**src/rtl/clock_pkg.sv**
```systemverilog
// -----------------------------------------------------------------------------
// clock_pkg
// Shared definitions for the time-of-day set controller:
//   - state_e     : controller states (RUN plus one SET state per field)
//   - BLINK_*     : encodings driven on blink_sel
//   - HH_MAX/MS_MAX : highest legal BCD value of the hour / minute-second fields
//   - bcd2_next() : next value of a two-digit BCD counter with a given modulus
//   - blink_for() : blink_sel encoding belonging to a state
// -----------------------------------------------------------------------------
package clock_pkg;

  typedef enum logic [1:0] {
    ST_RUN    = 2'd0,
    ST_SET_HH = 2'd1,
    ST_SET_MM = 2'd2,
    ST_SET_SS = 2'd3
  } state_e;

  localparam logic [1:0] BLINK_HH   = 2'b00;
  localparam logic [1:0] BLINK_MM   = 2'b01;
  localparam logic [1:0] BLINK_SS   = 2'b10;
  localparam logic [1:0] BLINK_NONE = 2'b11;

  localparam logic [7:0] HH_MAX = 8'h23;
  localparam logic [7:0] MS_MAX = 8'h59;

  // Two-digit BCD increment that wraps to 00 after 'modulus'. BCD ordering
  // matches plain binary ordering, so a magnitude compare is enough; any value
  // at or above the limit also falls back to 00, which keeps the field legal.
  function automatic logic [7:0] bcd2_next(input logic [7:0] v,
                                           input logic [7:0] modulus);
    logic [7:0] r;
    if (v >= modulus) begin
      r = 8'h00;
    end else if (v[3:0] >= 4'd9) begin
      r = {v[7:4] + 4'd1, 4'd0};
    end else begin
      r = {v[7:4], v[3:0] + 4'd1};
    end
    return r;
  endfunction

  function automatic logic [1:0] blink_for(input state_e s);
    logic [1:0] b;
    case (s)
      ST_SET_HH: b = BLINK_HH;
      ST_SET_MM: b = BLINK_MM;
      ST_SET_SS: b = BLINK_SS;
      default:   b = BLINK_NONE;
    endcase
    return b;
  endfunction

endpackage

```
**src/rtl/time_set_ctrl_if.sv**
```systemverilog
// -----------------------------------------------------------------------------
// time_set_ctrl_if
// Pulse inputs and display outputs of the time set controller.
//   tick_1hz   : one-cycle pulse per second
//   btn_mode   : debounced pulse, advances the edit mode
//   btn_inc    : debounced pulse, increments the edited field
//   hh/mm/ss   : time as two BCD digits each
//   blink_sel  : field to blink (00 HH, 01 MM, 10 SS, 11 none)
//   set_active : high in any SET state
// Modports: master = pulse source / display sink, slave = the controller.
// -----------------------------------------------------------------------------
interface time_set_ctrl_if;
  logic       tick_1hz;
  logic       btn_mode;
  logic       btn_inc;
  logic [7:0] hh;
  logic [7:0] mm;
  logic [7:0] ss;
  logic [1:0] blink_sel;
  logic       set_active;

  modport master (
    output tick_1hz, btn_mode, btn_inc,
    input  hh, mm, ss, blink_sel, set_active
  );

  modport slave (
    input  tick_1hz, btn_mode, btn_inc,
    output hh, mm, ss, blink_sel, set_active
  );
endinterface

```
**src/rtl/bcd2_counter.sv**
```systemverilog
// -----------------------------------------------------------------------------
// bcd2_counter
// Two-digit BCD counter 00..modulus with wrap to 00.
// Ports:
//   clk, rst_n : clock, synchronous active-low reset (clears to 00)
//   inc_en     : advance by one this cycle
//   modulus    : highest value before wrapping (BCD)
//   value      : registered counter value
//   carry_out  : high when inc_en wraps the counter this cycle (combinational)
// -----------------------------------------------------------------------------
module bcd2_counter
  import clock_pkg::*;
(
  input  logic       clk,
  input  logic       rst_n,
  input  logic       inc_en,
  input  logic [7:0] modulus,
  output logic [7:0] value,
  output logic       carry_out
);

  logic [7:0] value_q;
  logic [7:0] value_d;

  // NOTE: every combinational output gets a default first so no path can
  // leave it unassigned and infer a latch.
  always_comb begin
    value_d = value_q;
    if (inc_en) begin
      value_d = bcd2_next(value_q, modulus);
    end
  end

  // NOTE: state flops use non-blocking assignments; reset is sampled on the
  // clock edge only (synchronous), so pulses in the reset cycle are dropped.
  always_ff @(posedge clk) begin
    if (!rst_n) begin
      value_q <= 8'h00;
    end else begin
      value_q <= value_d;
    end
  end

  assign value     = value_q;
  // Carry is taken from the current value so a whole ss->mm->hh ripple
  // settles within one cycle.
  assign carry_out = inc_en && (value_q == modulus);

endmodule

```
**src/rtl/time_set_ctrl.sv**
```systemverilog
// -----------------------------------------------------------------------------
// time_set_ctrl
// Time-of-day keeper with a four-state set mode (RUN, SET_HH, SET_MM, SET_SS).
// In RUN the 1 Hz tick advances ss with carry into mm and hh; in a SET state
// time is frozen and btn_inc bumps only the selected field. btn_mode steps
// through the states and wins over a simultaneous btn_inc.
// Parameters:
//   TIMEOUT_S : idle ticks in a SET state before falling back to RUN (1..15)
// Ports:
//   clk   : system clock
//   rst_n : synchronous active-low reset
//   bus   : time_set_ctrl_if.slave (pulses in, time/blink/set_active out)
// Build option:
//   SET_TIMEOUT_EN : when defined, adds a 4-bit idle counter that returns a
//                    SET state to RUN after TIMEOUT_S ticks without buttons.
// -----------------------------------------------------------------------------
module time_set_ctrl
  import clock_pkg::*;
#(
  parameter int unsigned TIMEOUT_S = 10
) (
  input  logic          clk,
  input  logic          rst_n,
  time_set_ctrl_if.slave bus
);

  if (TIMEOUT_S < 1 || TIMEOUT_S > 15) begin : g_bad_timeout
    $error("time_set_ctrl: TIMEOUT_S must be in 1..15");
  end

  state_e     state_q;
  state_e     state_d;
  logic [1:0] blink_q;
  logic [1:0] blink_d;
  logic       set_active_q;
  logic       set_active_d;

  logic       in_run;
  logic       edit_inc;
  logic       timeout_hit;

  logic       hh_en, mm_en, ss_en;
  logic       ss_carry, mm_carry;
  logic       day_carry_unused;  // midnight wrap has no consumer
  logic [7:0] hh_val, mm_val, ss_val;

  assign in_run   = (state_q == ST_RUN);
  // btn_mode discards a btn_inc arriving in the same cycle.
  assign edit_inc = !in_run && bus.btn_inc && !bus.btn_mode;

  // -------------------------------------------------------------------------
  // Enable / carry steering: the tick ripples through all fields in RUN,
  // a button press touches only the selected field in SET.
  // -------------------------------------------------------------------------
  always_comb begin
    ss_en = 1'b0;
    mm_en = 1'b0;
    hh_en = 1'b0;
    if (in_run) begin
      ss_en = bus.tick_1hz;
      mm_en = ss_carry;
      hh_en = mm_carry;
    end else begin
      ss_en = edit_inc && (state_q == ST_SET_SS);
      mm_en = edit_inc && (state_q == ST_SET_MM);
      hh_en = edit_inc && (state_q == ST_SET_HH);
    end
  end

  bcd2_counter u_ss (
    .clk       (clk),
    .rst_n     (rst_n),
    .inc_en    (ss_en),
    .modulus   (MS_MAX),
    .value     (ss_val),
    .carry_out (ss_carry)
  );

  bcd2_counter u_mm (
    .clk       (clk),
    .rst_n     (rst_n),
    .inc_en    (mm_en),
    .modulus   (MS_MAX),
    .value     (mm_val),
    .carry_out (mm_carry)
  );

  bcd2_counter u_hh (
    .clk       (clk),
    .rst_n     (rst_n),
    .inc_en    (hh_en),
    .modulus   (HH_MAX),
    .value     (hh_val),
    .carry_out (day_carry_unused)
  );

  // -------------------------------------------------------------------------
  // Optional idle timeout. The counter is held at zero in RUN and cleared by
  // any button, so entering a SET state (always via btn_mode) starts at zero.
  // -------------------------------------------------------------------------
`ifdef SET_TIMEOUT_EN
  logic [3:0] to_cnt_q;
  logic [3:0] to_cnt_d;

  always_comb begin
    to_cnt_d    = to_cnt_q;
    timeout_hit = 1'b0;
    if (in_run || bus.btn_mode || bus.btn_inc) begin
      to_cnt_d = 4'd0;
    end else if (bus.tick_1hz) begin
      if (to_cnt_q == 4'(TIMEOUT_S - 1)) begin
        timeout_hit = 1'b1;
        to_cnt_d    = 4'd0;
      end else begin
        to_cnt_d = to_cnt_q + 4'd1;
      end
    end
  end

  always_ff @(posedge clk) begin
    if (!rst_n) begin
      to_cnt_q <= 4'd0;
    end else begin
      to_cnt_q <= to_cnt_d;
    end
  end
`else
  assign timeout_hit = 1'b0;
`endif

  // -------------------------------------------------------------------------
  // FSM with registered blink_sel / set_active derived from the next state.
  // -------------------------------------------------------------------------
  always_comb begin
    state_d = state_q;
    if (bus.btn_mode) begin
      case (state_q)
        ST_RUN:    state_d = ST_SET_HH;
        ST_SET_HH: state_d = ST_SET_MM;
        ST_SET_MM: state_d = ST_SET_SS;
        ST_SET_SS: state_d = ST_RUN;
        default:   state_d = ST_RUN;
      endcase
    end else if (timeout_hit) begin
      state_d = ST_RUN;
    end
    blink_d      = blink_for(state_d);
    set_active_d = (state_d != ST_RUN);
  end

  always_ff @(posedge clk) begin
    if (!rst_n) begin
      state_q      <= ST_RUN;
      blink_q      <= BLINK_NONE;
      set_active_q <= 1'b0;
    end else begin
      state_q      <= state_d;
      blink_q      <= blink_d;
      set_active_q <= set_active_d;
    end
  end

  assign bus.hh         = hh_val;
  assign bus.mm         = mm_val;
  assign bus.ss         = ss_val;
  assign bus.blink_sel  = blink_q;
  assign bus.set_active = set_active_q;

endmodule

```
**src/flat_wrapper.sv**
```systemverilog
// flat-port wrapper written by rule: the top's interface ports become plain ports
module time_set_ctrl_flat import clock_pkg::*;
#(
  parameter int unsigned TIMEOUT_S = 10
)
  (clk, rst_n, bus_tick_1hz, bus_btn_mode, bus_btn_inc, bus_hh, bus_mm, bus_ss, bus_blink_sel, bus_set_active);
  time_set_ctrl_if bus_i ();
  input  logic clk;
  input  logic rst_n;
  input wire logic [$bits(bus_i.tick_1hz)-1:0] bus_tick_1hz;
  input wire logic [$bits(bus_i.btn_mode)-1:0] bus_btn_mode;
  input wire logic [$bits(bus_i.btn_inc)-1:0] bus_btn_inc;
  output wire logic [$bits(bus_i.hh)-1:0] bus_hh;
  output wire logic [$bits(bus_i.mm)-1:0] bus_mm;
  output wire logic [$bits(bus_i.ss)-1:0] bus_ss;
  output wire logic [$bits(bus_i.blink_sel)-1:0] bus_blink_sel;
  output wire logic [$bits(bus_i.set_active)-1:0] bus_set_active;
  assign bus_i.tick_1hz = bus_tick_1hz;
  assign bus_i.btn_mode = bus_btn_mode;
  assign bus_i.btn_inc = bus_btn_inc;
  assign bus_hh = bus_i.hh;
  assign bus_mm = bus_i.mm;
  assign bus_ss = bus_i.ss;
  assign bus_blink_sel = bus_i.blink_sel;
  assign bus_set_active = bus_i.set_active;
  time_set_ctrl #(.TIMEOUT_S(TIMEOUT_S)) u_core (.clk(clk), .rst_n(rst_n), .bus(bus_i));
endmodule
```
**config.mk**
```make
export PLATFORM = asap7
export DESIGN_NAME = time_set_ctrl_flat
export DESIGN_NICKNAME = d
export VERILOG_FILES = /design/src/rtl/clock_pkg.sv /design/src/rtl/time_set_ctrl_if.sv /design/src/rtl/bcd2_counter.sv /design/src/rtl/time_set_ctrl.sv /design/src/flat_wrapper.sv
export SDC_FILE = /design/constraint.sdc
export NUM_CORES = 1
export LEC_CHECK = 0
export ABC_AREA = 1
export BUFFER_PORTS_ARGS = -buffer_cell BUFx3_ASAP7_75t_R
export CORE_UTILIZATION = 30
export CORNER = TC
export DETAILED_ROUTE_END_ITERATION = 10
export HOLD_SLACK_MARGIN = 3.0
export PLACE_DENSITY_LB_ADDON = 0.05
export REMOVE_ABC_BUFFERS = 1
export SLEW_MARGIN = 30
export SYNTH_ARGS = -nofsm -noshare
export SYNTH_HDL_FRONTEND = slang
export SYNTH_SLANG_ARGS = --single-unit
```
**constraint.sdc**
```tcl
# times in ps, capacitances in fF
create_clock -name clk -period 340 [get_ports clk]
set_input_delay 34 -clock clk [delete_from_list [all_inputs] [get_ports clk]]
set_output_delay 34 -clock clk [all_outputs]
set_load 1 [all_outputs]
```
==> run summary <==
Outcome: finished clean
Detailed-route via count: 1,519
Ys Warns: 1
Worst Hold Class: in2reg
Final core utilization: 37.09%
Total power: 0.1579 mW
DR iter-0 viols: 24
Detail Route Antenna Nets: 0
Hold Path Cell Cnt: 3
Worst Path Required: 380 ps
VDD IR max: 1.565 mV
Post-synth ARST share: 0%
Die span in y: 10.67 um
Period utilisation layout: 84.59%
Avg Cell Area, Syn: 0.1167 sq um
Register bit count reported by yosys: 25
Setup TNS: 0 ps
Post-Syn Area: 22.53 sq um
Clock Pin Slew Worst Setup and Hold Paths: 48 ps
Pre-antenna DRT Iters: 2
Final wirelength: 390 um
Area growth syn-to-layout: 18.32%
Vias/cell: 5.367
Critical path type: reg2reg
Worst Reg2Reg Path Length in Cells: 8
Final GP Congestion: 0.5186
Clock tree sinks: 25
Vias in the first global route: 1,515
GRT Total Usage: 4.444%
PnR worst setup slack: 52.40 ps
RSZ-0062 raised after global routing: no
Gate Count Post-Synth: 193
Root buffer cell: BUFx2
CP Max Fanout: 6
CTS Buf Count: 3
Max_cap viols: 0
Crit path time final: 287.6 ps
DR WL M3: 185 um
Ports: 32
Wire length per cell: 1.378 um
Fin. max-slew vios: 0
Psw: 0.04430 mW
DRT M2 WL: 155 um
WP data arrival: 327 ps
Post-DP HPWL: 329.4 um
Setup WS pre-CTS: 54.76 ps
Drc violations: 0
Register area: 7.290 sq um
Final Net Count: 227
Logic pwr share: 16.7%
Port Buffer Count: 27
CP endpoint kind: register
Grt ovf: 0
CP Launch Type: register
First-pass GRT wire length: 652 um
Hold Violations, Final: 0
Largest net degree at the start of global routing: 14
Core area: 71.86 sq um
Clock Tree Buf Depth: 2
Internal power: 0.1136 mW
Clock share of power: 24.5%
Final setup violation count: 0
Die W: 10.67 um
Row cnt: 31
CTS tree: done
Sequential cell area fraction in the yosys report: 32.36%
Die area: 113.7 sq um
M4 Wirelength: 28 um
Leakage Power: 24.03 nW
Number of diodes: 0
Worst-Margin Slew: 83.52 ps
Final Skew: 7.567 ps
H-Tree Depth: 1
Switching Fraction: 28.06%
Fmax: 3477 MHz
Multi-input logic area: 12.66 sq um
Ys flop type: DFFHQNx1
Initial Util: 31.34%
Fillcell total: 368
Pwr/cell area: 5924 nW/um^2
Final hold slack: 17.61 ps
Rel. slew slack: 73.90%
Synth unique cells: 31
Share of layout cells above drive strength 1: 31.22%
Clock latency on the worst-skew pair: 53 ps
Sequential share of power: 58.8%
[synth_stat cells, drive strengths merged, types with 3 or more instances]
cell type	number	share of area [%]
OAI21	11	5.7
BUF	7	2.4
INV	41	8.9
AND2	8	3.1
NAND2	25	10
NOR3	3	2.1
AO21	8	3.1
AND3	13	5.7
XOR2	3	2.2
NOR2	20	8.0
DFFHQN	25	32
NAND3	5	4.1
AOI21	9	4.7
OA21	4	1.8
[registers in the layout, summed over array words and instances, names as in the netlist]
signal,flops
u_core.u_hh.value,6
u_core.state_q,2
u_core.u_mm.value,7
u_core.u_ss.value,7
u_core.bus.blink_sel,2
u_core.bus.set_active,1
[worst max-delay path, cell delays in order (launching register included)]
cell      delay (ps)
DFFHQNx1          81
INVx1             36
AND3x1            30
INVx1             14
OAI21x1           27
NAND2x2           30
NAND2x2           18
INVx2             12
AND3x2            27
[power by group through the flow]
stage	Clock, mW	Sequential [mW]	Combinational [mW]
after floorplan	0	0.0966	0.0193
after global placement	0	0.0968	0.0264
after detailed placement	0	0.0969	0.0265
after CTS	0.0395	0.0929	0.0265
after global routing	0.0414	0.0930	0.0279
final	0.0387	0.0928	0.0264
[layout by cell type (no fill, tap or decap), types with 9 or more instances in the layout]
cell and instances:
AND3x1 10, INVx1 28, DFFHQNx1 25, OAI21x1 11, INVx2 12, NOR2x1 19
NAND2x1 23, BUFx3 27, AOI21x1 9
[area by class of cell]
class	count	share of cell area (%)
sequential	25	27.35
tap	62	6.783
tie	4	0.6565
inverter	41	7.495
clock buffer	4	1.094
timing repair buffer	28	9.136
multi-input combinational	119	47.48
[metrics by stage]
stage	instance area, sq um	std cells
after detailed placement	26.29	278
after floorplan	22.12	189
after global routing	26.65	283
after CTS	26.58	282
after global placement	26.29	278
final	26.65	283
[kinds of logic after synthesis]
| logic type | Yosys count | share of synthesized area [%] |
|---|---|---|
| compound gates | 36 | 17.93 |
| xor+xnor | 4 | 2.913 |
| other cells | 1 | 0.1942 |
| flops | 25 | 32.36 |
| buf+inv | 48 | 11.26 |
| simple gates | 79 | 35.34 |
[path summary, 6_finish.rpt]
kind	endpoint	slack, ps	start
max	u_core.u_mm.value[1]	52	u_core.state_q[1]
min	u_core.u_ss.value[6]	18	rst_n
max reg2reg	u_core.u_mm.value[1]	52	u_core.state_q[1]
min reg2reg	u_core.u_mm.value[5]	58	u_core.u_mm.value[5]
[layer usage]
layer	GRT usage, %	share of wire, %	vias up
M7	0	0	-
M6	0	0	0
M5	1.913	5.1	0
M4	1.623	7.2	19
M3	9.025	47	55
M2	9.112	40	801
M1	-	-	644
[timing repair]
item | in CTS | in global routing
endpoints found under the hold margin | 0 | 1
setup buffers | 0 | 0
hold buffers | 0 | 1
gates resized for setup | 0 | 0
No activity file was read; power rests on OpenSTA's default activity.
